**config.mk**
```make
export PLATFORM = ihp-sg13g2
export DESIGN_NAME = stack_controller
export DESIGN_NICKNAME = d
export VERILOG_FILES = /design/src/rtl/stack_controller.sv
export SDC_FILE = /design/constraint.sdc
export NUM_CORES = 1
export LEC_CHECK = 0
export ABC_CLOCK_PERIOD_IN_PS = 3500
export BUFFER_PORTS_ARGS = -buffer_cell sg13g2_buf_2
export CAP_MARGIN = 25
export CORE_AREA = 25 25 154 157
export DETAILED_ROUTE_END_ITERATION = 12
export DIE_AREA = 0 0 179 182
export PLACE_DENSITY_LB_ADDON = 0.25
export SLEW_MARGIN = 0
export SYNTH_ARGS = -nofsm -noshare
export SYNTH_HDL_FRONTEND = slang
export SYNTH_SLANG_ARGS = --single-unit
```
**constraint.sdc**
```tcl
create_clock -name clk_i -period 3.5 [get_ports clk_i]
set_input_delay 0.175 -clock clk_i [delete_from_list [all_inputs] [get_ports clk_i]]
set_output_delay 0.175 -clock clk_i [all_outputs]
set_load 0.05 [all_outputs]
```
**src/rtl/stack_controller.sv**
```systemverilog
// Stack controller: owns SP, bounds-checks PUSH/POP/PEEK/LOAD and sequences the stack memory port.
// Latency: error/LOAD response in the cycle after handshake; memory ops respond 2+k cycles after handshake (k = ack wait).
// Backpressure: req_ready_o only in IDLE (one request outstanding); mem_req_o held until mem_ack_i; rsp_valid_o is never stalled.
//
// Ports: clk_i/reset_ni (async active-low), req_* request handshake (op 00 PUSH, 01 POP, 10 PEEK, 11 LOAD),
//        rsp_* one-cycle response pulse, mem_* stack memory port, sp_o stack pointer, err_count_o saturating reject count.
module stack_controller #(
  parameter int                ADDR_W      = 16,
  parameter int                DATA_W      = 16,
  parameter logic [ADDR_W-1:0] STACK_BASE  = 16'h2800,
  parameter logic [ADDR_W-1:0] STACK_LIMIT = 16'h3200
) (
  input  logic              clk_i,
  input  logic              reset_ni,
  input  logic              req_valid_i,
  output logic              req_ready_o,
  input  logic [1:0]        req_op_i,
  input  logic [DATA_W-1:0] req_data_i,
  output logic              rsp_valid_o,
  output logic [DATA_W-1:0] rsp_data_o,
  output logic              rsp_err_o,
  output logic              mem_req_o,
  output logic              mem_we_o,
  output logic [ADDR_W-1:0] mem_addr_o,
  output logic [DATA_W-1:0] mem_wdata_o,
  input  logic [DATA_W-1:0] mem_rdata_i,
  input  logic              mem_ack_i,
  output logic [ADDR_W-1:0] sp_o,
  output logic [7:0]        err_count_o
);

  typedef enum logic [1:0] {ST_IDLE, ST_MEM, ST_RESP} state_e;
  typedef enum logic [1:0] {OP_PUSH = 2'b00, OP_POP = 2'b01, OP_PEEK = 2'b10, OP_LOAD = 2'b11} op_e;

  state_e              state_q;
  op_e                 op_q;
  logic [ADDR_W-1:0]   sp_q;
  logic [7:0]          err_count_q;
  logic                rsp_valid_q;
  logic                rsp_err_q;
  logic [DATA_W-1:0]   rsp_data_q;
  logic                mem_req_q;
  logic                mem_we_q;
  logic [ADDR_W-1:0]   mem_addr_q;
  logic [DATA_W-1:0]   mem_wdata_q;

  op_e                 req_op;
  logic [ADDR_W-1:0]   load_sp;
  logic                reject;
  logic [7:0]          err_count_d;

  assign req_op  = op_e'(req_op_i);
  // LOAD data is interpreted as an ADDR_W-bit stack address.
  assign load_sp = ADDR_W'(req_data_i);

  // Bounds check of the request being offered, against the current SP.
  always_comb begin
    reject = 1'b0;
    case (req_op)
      OP_PUSH: reject = (sp_q == STACK_LIMIT);
      OP_POP,
      OP_PEEK: reject = (sp_q == STACK_BASE);
      OP_LOAD: reject = (load_sp < STACK_BASE) || (load_sp > STACK_LIMIT);
      default: reject = 1'b0;
    endcase
  end

  assign err_count_d = (err_count_q == 8'hFF) ? 8'hFF : err_count_q + 8'd1;

  always_ff @(posedge clk_i or negedge reset_ni) begin
    if (!reset_ni) begin
      state_q     <= ST_IDLE;
      op_q        <= OP_PUSH;
      sp_q        <= STACK_BASE;
      err_count_q <= '0;
      rsp_valid_q <= 1'b0;
      rsp_err_q   <= 1'b0;
      rsp_data_q  <= '0;
      mem_req_q   <= 1'b0;
      mem_we_q    <= 1'b0;
      mem_addr_q  <= '0;
      mem_wdata_q <= '0;
    end else begin
      case (state_q)
        ST_IDLE: begin
          if (req_valid_i) begin
            op_q       <= req_op;
            rsp_data_q <= '0;
            if (reject) begin
              // Rejected requests never touch memory or SP.
              state_q     <= ST_RESP;
              rsp_valid_q <= 1'b1;
              rsp_err_q   <= 1'b1;
              err_count_q <= err_count_d;
            end else if (req_op == OP_LOAD) begin
              state_q     <= ST_RESP;
              rsp_valid_q <= 1'b1;
              sp_q        <= load_sp;
            end else begin
              state_q     <= ST_MEM;
              mem_req_q   <= 1'b1;
              mem_we_q    <= (req_op == OP_PUSH);
              // SP points at the next free slot: PUSH writes at SP, reads hit the top at SP-1.
              mem_addr_q  <= (req_op == OP_PUSH) ? sp_q : sp_q - ADDR_W'(1);
              mem_wdata_q <= (req_op == OP_PUSH) ? req_data_i : '0;
            end
          end
        end
        ST_MEM: begin
          if (mem_ack_i) begin
            state_q     <= ST_RESP;
            rsp_valid_q <= 1'b1;
            mem_req_q   <= 1'b0;
            mem_we_q    <= 1'b0;
            mem_addr_q  <= '0;
            mem_wdata_q <= '0;
            case (op_q)
              OP_PUSH: sp_q <= sp_q + ADDR_W'(1);
              OP_POP: begin
                sp_q       <= sp_q - ADDR_W'(1);
                rsp_data_q <= mem_rdata_i;
              end
              OP_PEEK: rsp_data_q <= mem_rdata_i;
              default: ;
            endcase
          end
        end
        ST_RESP: begin
          state_q     <= ST_IDLE;
          rsp_valid_q <= 1'b0;
          rsp_err_q   <= 1'b0;
          rsp_data_q  <= '0;
        end
        default: state_q <= ST_IDLE;
      endcase
    end
  end

  // Gated by reset so no handshake can be offered while reset is held.
  assign req_ready_o = (state_q == ST_IDLE) && reset_ni;
  assign rsp_valid_o = rsp_valid_q;
  assign rsp_err_o   = rsp_err_q;
  assign rsp_data_o  = rsp_data_q;
  assign mem_req_o   = mem_req_q;
  assign mem_we_o    = mem_we_q;
  assign mem_addr_o  = mem_addr_q;
  assign mem_wdata_o = mem_wdata_q;
  assign sp_o        = sp_q;
  assign err_count_o = err_count_q;

endmodule

```
# ---- Yosys cells after proc, flatten, opt, wreduce, memory -nomap -nowiden
# Cells that the tools add are included.
dict set report totals {
  regBits 80
  output_inout_bits 77
  input_bits 38
  wordCells 98
}
dict set report classes {
  reduce_logical 18
  muxes 45
  add_sub_neg 3
  order_cmp 2
  eq_ne 19
}
# cell count
set ops {}
lappend ops {{two-way mux 16 bit} 16}
lappend ops {{one-hot mux 16 bit (2 select lines)} 4}
lappend ops {{one-hot mux 16 bit (3 select lines)} 1}
lappend ops {{== test 16 x 14 -> 1 bit, second input constant} 2}
lappend ops {{adder 16 x 1 -> 16 bit, second input constant} 1}
lappend ops {{greater-than comparator 16 x 14 -> 1 bit, second input constant} 1}
lappend ops {{< comparator 16 x 14 -> 1 bit, second input constant} 1}
lappend ops {{subtractor 16 x 1 -> 16 bit, second input constant} 1}
lappend ops {{!= test 2 bit, second input constant} 7}
lappend ops {{two-way mux 1 bit} 13}
lappend ops {{adder 8 x 1 -> 8 bit, second input constant} 1}
lappend ops {{== test 2 bit, second input constant} 4}
lappend ops {{== test 8 bit, second input constant} 1}
lappend ops {{two-way mux 2 bit} 4}
lappend ops {{two-way mux 8 bit} 1}
lappend ops {{AND reduction 4 bit} 2}
lappend ops {{== test 2 x 1 -> 1 bit, second input constant} 3}
lappend ops {{zero test 2 bit} 3}
lappend ops {{one-hot mux 1 bit (2 select lines)} 3}
lappend ops {{one-hot mux 1 bit (3 select lines)} 2}
lappend ops {{AND reduction 3 bit} 2}
lappend ops {{AND reduction 6 bit} 1}
lappend ops {{AND reduction 5 bit} 1}
lappend ops {{one-hot mux 2 bit (2 select lines)} 1}
lappend ops {{other kinds (8)} 11}

# ---- Logic depth before layout (Yosys ltp)
# Gate-level depths: netlist of run 1.
dict set report depth {
  ltp_word 6
  ltp_mapped 10
  depth_no_buf 6
}

# ---- Least setup slack after synthesis of run 1
# No wires, ideal clock.
dict set report synth_timing {
  kind {reg2reg}
  start {reg sp_q[0] (netlist: sp_o[0])}
  end {reg mem_addr_q[10] (netlist: mem_addr_o[10])}
  setup_slack_ns 1.944
  stages_incl_launch_ff 9
  setup_time_ns 0.123
  period_less_slack_ns 1.556
  arrival_time_ns 1.433
  path_cell_list {dfrbpq_1 > buf_8 > nor4_2 > and4_1 > a21oi_1 > a21oi_1 > buf_4 > buf_8 > mux2_1}
}
dict set report synth_via {
  elab_chain_len 6
  elab_cells_between_ends 11
  cone_classes {add/sub: 1; eq/ne: 3; mux: 6; reduce/logical: 1}
}
# item line_no
set synth_lines {}
lappend synth_lines {{start, declared} 37} ;# logic [ADDR_W-1:0] sp_q;
lappend synth_lines {{start signal, assigned} 98} ;# sp_q <= load_sp;
lappend synth_lines {{start signal, assigned} 118} ;# OP_PUSH: sp_q <= sp_q + ADDR_W'(1);
lappend synth_lines {{start signal, assigned} 120} ;# sp_q <= sp_q - ADDR_W'(1);
lappend synth_lines {{subtractor 16 x 1 -> 16 bit} 104} ;# mem_addr_q <= (req_op == OP_PUSH) ? sp_q : sp_q - ADDR_W'(1);
lappend synth_lines {{two-way mux 16 bit} 104}
lappend synth_lines {{two-way mux 16 bit} 95} ;# end else if (req_op == OP_LOAD) begin
lappend synth_lines {{two-way mux 16 bit} 89} ;# if (reject) begin
lappend synth_lines {{two-way mux 16 bit} 86} ;# if (req_valid_i) begin
lappend synth_lines {{one-hot mux 16 bit (2 select lines)} 84} ;# case (state_q)
lappend synth_lines {{end signal, assigned} 104}
lappend synth_lines {{end, declared} 44} ;# logic [ADDR_W-1:0] mem_addr_q;
# Parallel ways exist; a longest one is shown, timed or not. The select of a mux whose other input is x is not followed.
# A chain may end at the register's enable or synchronous reset.

# ---- Worst setup path in the final report of run 1
dict set report layout_timing {
  start {reg sp_q[0] (netlist: sp_o[0])}
  end {reg mem_addr_q[6] (netlist: mem_addr_o[6])}
}
# Same word-level chain as after synthesis.

==> results of run 1 <==
flip-flops by register name, indices dropped and copies added (netlist names):
signal       count
mem_addr_o      16
mem_wdata_o     16
rsp_data_o      16
sp_o            16
err_count_o      8
op_q             2
state_q          2
mem_req_o        1
mem_we_o         1
rsp_err_o        1
rsp_valid_o      1
synthesized netlist by cell type, drive strengths merged (5+ instances only):
library cell   n
xnor2         12
nand2         60
nor2          35
and2           6
buf           45
a22oi         27
nand4         13
or4            5
dfrbpq        80
nor3          23
nor4          13
nand3         20
nand2b         9
mux2          13
a21oi         28
a21o          13
o21ai         66
nor2b         12
inv           31
worst max path at each step:
stage | startpoint | to | slack (ns) | depth (start not counted)
6_report | sp_o[0]$_DFFE_PN0P_ | mem_addr_o[6]$_DFFE_PN0P_ | 1.55 | 8
5_1_grt | sp_o[0]$_DFFE_PN0P_ | mem_addr_o[7]$_DFFE_PN0P_ | 1.41 | 8
4_1_cts | sp_o[0]$_DFFE_PN0P_ | mem_addr_o[6]$_DFFE_PN0P_ | 1.55 | 8
3_5_place_dp | sp_o[0]$_DFFE_PN0P_ | mem_addr_o[6]$_DFFE_PN0P_ | 1.57 | 8
3_3_place_gp | sp_o[0]$_DFFE_PN0P_ | mem_addr_o[7]$_DFFE_PN0P_ | 1.66 | 8
2_1_floorplan | sp_o[0]$_DFFE_PN0P_ | mem_addr_o[10]$_DFFE_PN0P_ | 1.94 | 8
report_power, final:
part,internal (mW),total [mW],switching [mW]
Combinational,0.523,1.70,1.18
Sequential,1.67,1.84,0.167
Clock,0.344,0.572,0.227
repair_timing:
item	4_1_cts	5_1_grt
endpoints found under the hold margin	5	1
hold buffers	5	1
setup endpoints to repair	0	0
cell families after synthesis:
logic type / count (synthesis) / synth area share (%)
flops: 80 / 48.05
mux: 13 / 2.892
xor+xnor: 13 / 2.313
simple gates: 205 / 22.31
buf+inv: 76 / 7.763
compound gates: 137 / 16.67
metrics by stage:
step	setup WS (ns)	area (um2)	util [%]	hold WS, ns	instances
3_5_place_dp	1.565	9134	55.45	0.2780	649
4_1_cts	1.551	9607	58.33	0.0008210	671
5_1_grt	1.408	9624	58.43	0.001604	672
3_3_place_gp	1.655	9134	55.45	0.2676	649
6_report	1.546	9624	58.43	0.01719	672
2_1_floorplan	1.944	8158	-	0.2720	524
metal layers:
| metal | up-vias | GRT usage, % | share of wire [%] |
|---|---|---|---|
| Metal5 | - | 0 | 0 |
| Metal4 | 0 | 0.05470 | 2.9 |
| Metal3 | 109 | 13.16 | 47 |
| Metal2 | 1947 | 18.70 | 51 |
| Metal1 | 2186 | - | - |
worst min-delay path, cell delays in order:
cell and delay, ns:
buf_2 0.06, nand2_1 0.03, o21ai_1 0.05
layout make-up:
| type | instances | share of cell area, % |
|---|---|---|
| flip-flops and latches | 80 | 40.72 |
| multi-input cells | 368 | 37.46 |
| repair buffers | 176 | 15.99 |
| clock buffers | 17 | 4.072 |
| inverters | 31 | 1.753 |
==> results.json, run 1 <==
{
  "timing.rr.end": "mem_addr_o[6]$_DFFE_PN0P_",
  "vias": 4242,
  "critical-path-top-delay-family": "simple AND/OR/NAND/NOR gates",
  "setup_viol": 0,
  "end_kind": "register",
  "synth.top_cells.by_area": "dfrbpq_1, o21ai_1, nand2_1",
  "maxCapViolCount": 0,
  "path_max_fanout": 8,
  "cts_buffers": 17,
  "path_cells": "nor4_2 -> and4_1 -> a21oi_1 -> a21oi_1 -> buf_1 -> buf_1 -> nor3_1 -> a21o_1",
  "antenna_found_initial": 0,
  "critical-path-max-stage-delay_ns": 0.32,
  "vias_per_cell": 6.313,
  "syn_inst": 524,
  "dieWidth_um": 179,
  "cts_tree": "built",
  "fin_crit_ns": 1.954,
  "r2r_setup_slack_ns": 1.55,
  "slew_headroom_pct": 86.58,
  "synth_nets": 562,
  "drv_fanout": 1,
  "grt_overflow_total": 0,
  "whs_endpoint": "rsp_data_o[6]$_DFFE_PN0P_",
  "grt.total_usage_pct": 7.853,
  "cts_buffer_depth": 2,
  "core_area_um2": 16470,
  "ir_drop_mv": 5.664,
  "drv_slew": 0,
  "die_area_um2": 32580,
  "cts_resized": 0,
  "antenna_cells": 0,
  "finalSetupTns_ns": 0,
  "multiInputGateArea_um2": 3605,
  "wl_metal3_um": 8750,
  "routedWlPerCell_um": 27.98,
  "io_buffer_count": 114,
  "drt_iter0_drc": 226,
  "synth_top_area_share_pct": 48.05,
  "cp_data_required_time_ns": 3.71,
  "hp-start": "mem_rdata_i[6]",
  "ys_warn_count": 1,
  "syn2layout_area_growth_pct": 17.97,
  "power.density_nw_per_um2": 427.8,
  "hold_violations": 0,
  "metal2_length_um": 9510,
  "synth_area_um2": 8158,
  "ys_seq_area_share_pct": 48.05,
  "rows": 34,
  "status": "complete, but fails checks",
  "r2r-start": "sp_o[0]$_DFFE_PN0P_",
  "finalCritPeriodShare_pct": 55.84,
  "hpwl_um": 15350,
  "ys.flop_type": "dfrbpq_1",
  "drtAntennaViolNets": 0,
  "fin_skew_ns": 0.01173,
  "cts_setup_buffers": 0,
  "route.metal4.wl_um": 543,
  "synth_largest_area_cell": "dfrbpq_1",
  "die_h_um": 182,
  "io-pin-count": 115,
  "rr_worst_depth": 8,
  "dr.pass1.iters": 4,
  "whs_path_depth": 3,
  "fmax_mhz": 511.6,
  "clk-insertion-delay-late_ns": 0.34,
  "gp_congestion": 0.5436,
  "rsz0062_at_grt": "no",
  "ys_ff_latch": 80,
  "grt_pass1_vias": 4427,
  "final_common_cell": "buf_2",
  "start_util_pct": 49.53,
  "route.detailed.drc": 0,
  "wirelength_um": 18800,
  "critPathLaunchType": "register",
  "n_tap_cell": 0,
  "drive_gt1_share_pct": 20.24,
  "criticalPathCategory": "reg2reg",
  "worstMarginPinSlew_ns": 0.3365,
  "cpMaxStageDelayCell": "nor4_2",
  "grt_pass1_wl_um": 29100,
  "cp.arrival_ns": 2.17,
  "synth_cell_types": 32,
  "p_leak_nw": 479.1,
  "seqCellArea_um2": 3919,
  "layout_common_cells": "buf_2, dfrbpq_1, o21ai_1",
  "path_clk_slew_ns": 0.03,
  "syn_area_per_cell_um2": 15.57,
  "cts-root-buf": "buf_4",
  "holdCritPathClass": "in2reg",
  "violations": "max-fanout violations",
  "power.total_mw": 4.117,
  "fin_nets": 712,
  "cts-htree-levels": 4,
  "grt_max_degree": 17,
  "nFillCells": 919,
  "critPathBufInv": 2,
  "clkSinkCount": 80
}
Power figures use the tool's default switching activity.
==> inputs of run 2 (changes only) <==
Settings changed: ABC_AREA set to 1, ABC_CLOCK_PERIOD_IN_PS 3500 to 1700, CORE_AREA 25 25 154 157 to 25 25 152 155, DIE_AREA 0 0 179 182 to 0 0 177 180.
Clock period 3.5 ns to 1.7 ns, I/O delays scaled along.
==> run 2 against run 1 <==
  * The run ends with max-fanout violations, negative setup slack unresolved
  * Utilization rose by 6.6 points
  * Critical path depth rose by 6
  * Power rose by 130%
  * Worst setup slack got worse by 1.6 ns
  * Worst hold slack improved by 0.13 ns
  * Wire length rose by 8.9%
  * Clock skew fell by 0.0053 ns
  * Highest routed layer unchanged
  * Sequential cell count did not move
  * Final area rose by 9.6%
  * First-iteration DRC count rose by 30%
  * Critical path type unchanged
==> results.json, run 2 <==
{
  "dieWidth_um": 177,
  "slew_headroom_pct": 88.31,
  "path_max_fanout": 5,
  "worstMarginPinSlew_ns": 0.2931,
  "vias_per_cell": 5.820,
  "setup_viol": 1,
  "synthTopCellsByCount": "dfrbpq_1, inv_1, o21ai_1, nand2_1, nor2_1",
  "ys.flop_type": "dfrbpq_1",
  "n_tap_cell": 0,
  "cts-htree-levels": 4,
  "synth.top_cells.by_area": "dfrbpq_1, o21ai_1, nand2_1",
  "ir_drop_mv": 21.73,
  "dr.pass1.iters": 4,
  "drt_iter0_drc": 293,
  "cts-root-buf": "buf_4",
  "synth_nets": 558,
  "gp_congestion": 0.5626,
  "fin_util_pct": 64.99,
  "rsz0062_at_grt": "yes",
  "synth_top_area_share_pct": 50.70,
  "cts_tree": "built",
  "route.detailed.drc": 0,
  "nFillCells": 852,
  "seqCellArea_um2": 3926,
  "grt_max_degree": 17,
  "criticalPathCategory": "reg2reg",
  "wirelength_um": 20470,
  "die_area_um2": 31860,
  "power.density_nw_per_um2": 884.6,
  "fin_area_um2": 10540,
  "fin_nets": 791,
  "ys_ff_latch": 80,
  "synth_cell_types": 29,
  "placed_area_um2": 8976,
  "p_leak_nw": 423.6,
  "fin_crit_ns": 1.711,
  "drtAntennaViolNets": 0,
  "grt_overflow_total": 0,
  "holdCritPathClass": "in2async",
  "grt.total_usage_pct": 8.350,
  "power.total_mw": 9.327,
  "final_common_cell": "buf_2",
  "hold_violations": 0,
  "io_buffer_count": 114,
  "synth_largest_area_cell": "dfrbpq_1",
  "fin_skew_ns": 0.006462,
  "syn2layout_area_growth_pct": 36.38,
  "drv_fanout": 1,
  "setup_slack_ns": -0.01092,
  "cp.arrival_ns": 1.94,
  "layout_common_cells": "buf_2, buf_1, dfrbpq_1",
  "maxCapViolCount": 0,
  "finalSetupTns_ns": -0.01092,
  "rows": 34,
  "critPathLaunchType": "register",
  "path_clk_slew_ns": 0.04,
  "cp_data_required_time_ns": 1.93,
  "ys_warn_count": 1,
  "syn_area_per_cell_um2": 14.87,
  "syn_inst": 520,
  "die_h_um": 180,
  "antenna_cells": 0,
  "vias": 4458,
  "start_util_pct": 47.65,
  "end_kind": "register",
  "cts_buffer_depth": 2,
  "status": "complete, but fails checks",
  "clk-insertion-delay-late_ns": 0.34,
  "io-pin-count": 115,
  "clkSinkCount": 80,
  "antenna_found_initial": 0,
  "yosysMostFrequentCell": "dfrbpq_1",
  "synth_area_um2": 7731,
  "multiInputGateArea_um2": 3126,
  "routedWlPerCell_um": 26.73,
  "drv_slew": 0,
  "ys_seq_area_share_pct": 50.70,
  "finalCritPeriodShare_pct": 100.6,
  "core_area_um2": 16220,
  "grt_pass1_wl_um": 30250,
  "hpwl_um": 14890,
  "drive_gt1_share_pct": 27.15,
  "grt_pass1_vias": 4463,
  "cts_buffers": 17,
  "violations": "max-fanout violations, negative setup slack",
  "fmax_mhz": 584.5
}
[run 2: kinds of logic after synthesis]
group	after synthesis	synth area share (%)
AO/OA/AOI/OAI	132	16.59
XOR/XNOR	10	1.878
buffers and inverters	109	10.35
flip-flops	80	50.70
multiplexers	1	0.2347
AND/OR/NAND/NOR	188	20.26
[run 2: final timing paths]
path                       depth (start not counted)                 startpoint  slack (ns)                   endpoint
max                                               14        sp_o[1]$_DFFE_PN0P_       -0.01       sp_o[15]$_DFFE_PN0P_
min                                                2                   reset_ni        0.15  rsp_data_o[6]$_DFFE_PN0P_
max reg2reg                                       14        sp_o[1]$_DFFE_PN0P_       -0.01       sp_o[15]$_DFFE_PN0P_
min reg2reg                                        2  mem_addr_o[6]$_DFFE_PN0P_        0.29  mem_addr_o[6]$_DFFE_PN0P_
max in group asynchronous                          3                   reset_ni        1.16        sp_o[0]$_DFFE_PN0P_
min in group clk_i                                 3                  mem_ack_i        0.28     state_q[0]$_DFFE_PN0P_
[run 2: metrics by stage]
stage | worst slack, ns | instances | hold WS [ns]
6_report | -0.01092 | 766 | 0.1476
5_1_grt | -0.1758 | 766 | 0.1362
3_3_place_gp | 0.09766 | 669 | 0.2513
4_1_cts | 0.01189 | 737 | 0.1274
3_5_place_dp | 0.03403 | 669 | 0.2499
2_1_floorplan | -0.06804 | 520 | 0.1676
[run 2: per-layer routing]
| layer | vias to the layer above | wire, um | GRT usage, % |
|---|---|---|---|
| Metal5 | - | 0 | 0 |
| Metal1 | 2251 | - | - |
| Metal2 | 2080 | 10680 | 20.33 |
| Metal3 | 127 | 8991 | 13.30 |
| Metal4 | 0 | 803 | 0.4942 |
[run 2: area by class of cell]
type / count / area share (%)
Clock buffer: 32 / 4.750
Inverter: 83 / 4.423
Multi-Input combinational cell: 331 / 29.65
Sequential cell: 80 / 37.24
Timing Repair Buffer: 240 / 23.94
[run 2: power breakdown]
| group | switching (mW) | internal (mW) | total (mW) |
|---|---|---|---|
| Combinational | 2.71 | 1.35 | 4.06 |
| Clock | 0.546 | 0.809 | 1.36 |
| Sequential | 0.337 | 3.58 | 3.91 |
| Total | 3.59 | 5.74 | 9.33 |
[run 2: critical path: stages, from the launching register on]
cell      delay, ns
dfrbpq_2       0.21
nor2_2         0.07
nand4_1        0.17
nor3_2         0.16
buf_1          0.10
nand4_1        0.11
buf_2          0.12
nor3_2         0.15
nand3_1        0.15
nor2_1         0.10
nand2_2        0.06
nand3_1        0.05
nand2_1        0.05
nor2b_1        0.08
nor2b_2        0.04
[run 2: timing repair]
action,in CTS,in global routing
hold buffers,36,0
endpoints found under the hold margin,37,0
pin swaps,0,24
setup buffers,0,30
endpoints found under the setup margin,1,57
gates resized for setup,1,46
cloned,0,0
==> inputs of run 3 (changes only) <==
Settings changed: PLACE_DENSITY_LB_ADDON 0.25 to 0.15.
==> run 3 against run 2 <==
  * The flow finishes with violations (max-fanout violations)
  * Register-to-register slack better by 0.09 ns
  * Final cell count is 0.13% higher
  * Count of clock-buffer cells in the layout stayed put
  * Sequential power hardly changed
  * Clock skew is 0.0036 ns higher
  * Critical path type unchanged
  * Sequential cell count stayed put
==> results.json, run 3 (synthesized netlist as in run 2, its figures left out) <==
{
  "io_buffer_count": 114,
  "vias": 4480,
  "dieWidth_um": 177,
  "power.total_mw": 9.109,
  "grt_pass1_vias": 4444,
  "hold_slack_ns": 0.2724,
  "fin_skew_ns": 0.01006,
  "gp_congestion": 0.5542,
  "final_common_cell": "buf_2",
  "hold_violations": 0,
  "vias_per_cell": 5.841,
  "p_leak_nw": 431.1,
  "drive_gt1_share_pct": 23.60,
  "die_h_um": 180,
  "finalCritPeriodShare_pct": 95.56,
  "rows": 34,
  "cp.arrival_ns": 1.83,
  "place_inst": 673,
  "fmax_mhz": 615.5,
  "setup_viol": 0,
  "rr_worst_depth": 9,
  "criticalPathCategory": "reg2reg",
  "critPathLaunchType": "register",
  "hpwl_um": 15400,
  "holdCritPathClass": "in2reg",
  "status": "complete, but fails checks",
  "cts-htree-levels": 4,
  "cts_tree": "built",
  "clkSinkCount": 80,
  "power.density_nw_per_um2": 882.6,
  "ir_drop_mv": 17.35,
  "cts_buffer_depth": 2,
  "worstMarginPinSlew_ns": 0.3561,
  "drtAntennaViolNets": 0,
  "path_clk_slew_ns": 0.04,
  "core_area_um2": 16220,
  "violations": "max-fanout violations",
  "setup_slack_ns": 0.07542,
  "grt_pass1_wl_um": 30290,
  "whs_path_depth": 3,
  "path_max_fanout": 5,
  "start_util_pct": 47.65,
  "drv_slew": 0,
  "wirelength_um": 20160,
  "layout.cells.non_filler": 767,
  "n_tap_cell": 0,
  "route.detailed.drc": 0,
  "fin_util_pct": 63.61,
  "die_area_um2": 31860,
  "pre_cts_ws_ns": -0.009608,
  "rsz0062_at_grt": "yes",
  "grt.total_usage_pct": 8.359,
  "wl_metal3_um": 9299,
  "antenna_found_initial": 0,
  "syn2layout_area_growth_pct": 33.49,
  "routedWlPerCell_um": 26.29,
  "cp_data_required_time_ns": 1.90,
  "layout_common_cells": "buf_2, buf_1, inv_1",
  "end_kind": "register",
  "clk-insertion-delay-late_ns": 0.34,
  "metal2_length_um": 10110,
  "cts_buffers": 17,
  "antenna_cells": 0,
  "fin_nets": 792,
  "finalSetupTns_ns": 0,
  "dr.pass1.iters": 5,
  "route.metal4.wl_um": 703,
  "slew_headroom_pct": 85.80,
  "cts-root-buf": "buf_4",
  "fin_crit_ns": 1.625,
  "drv_fanout": 1,
  "fin_area_um2": 10320,
  "grt_overflow_total": 0,
  "placed_area_um2": 8967,
  "maxCapViolCount": 0,
  "io-pin-count": 115,
  "drt_iter0_drc": 284,
  "grt_max_degree": 17
}
[run 3: cell count changes in the layout (fill, tap and decap cells not counted), sizes merged]
cell	previous run	this run
dlygate4sd3	36	37
[run 3: layout make-up]
| cell class | count | area, um2 |
|---|---|---|
| Fill cell | 881 | 5904 |
| Sequential cell | 80 | 3926 |
| Multi-Input combinational cell | 331 | 3045 |
| Timing Repair Buffer | 241 | 2382 |
| Clock buffer | 32 | 500.8 |
| Inverter | 83 | 466.3 |
[run 3: metal layers]
layer | part of all wire [%] | GRT usage, % | vias up
Metal1 | - | - | 2256
Metal2 | 50 | 20.14 | 2097
Metal3 | 46 | 13.79 | 121
Metal4 | 3.5 | 0.1098 | 6
Metal5 | 0.24 | 0 | -
[run 3: report_power, final]
group	internal, mW	switching, mW
clock	0.808	0.535
sequential	3.58	0.324
combinational	1.21	2.65
total	5.60	3.51
[run 3: critical path: stages, from the launching register on]
cell      delay (ns)
dfrbpq_2        0.20
nor2_2          0.07
nand4_1         0.15
nor3_2          0.16
nand4_1         0.21
nor3_2          0.21
nand4_1         0.20
buf_2           0.13
a21o_1          0.11
a22oi_1         0.07
[run 3: repair_timing]
action / CTS / global route
hold buffers: 36 / 1
pin swaps: 0 / 14
setup buffers: 2 / 23
resized for setup: 0 / 18
setup endpoints to repair: 2 / 62
endpoints found under the hold margin: 36 / 2
[run 3: worst paths after layout]
path                                                    to  slack (ns)                  startpoint
worst max-delay path            mem_addr_o[14]$_DFFE_PN0P_        0.08         sp_o[0]$_DFFE_PN0P_
worst min-delay path                state_q[0]$_DFFE_PN0P_        0.27                   mem_ack_i
worst max register to register  mem_addr_o[14]$_DFFE_PN0P_        0.08         sp_o[0]$_DFFE_PN0P_
worst min register to register  mem_wdata_o[8]$_DFFE_PN0P_        0.29  mem_wdata_o[8]$_DFFE_PN0P_
max in group asynchronous        rsp_data_o[1]$_DFFE_PN0P_        0.83                    reset_ni
min in group asynchronous       err_count_o[7]$_DFFE_PN0P_        0.36                    reset_ni
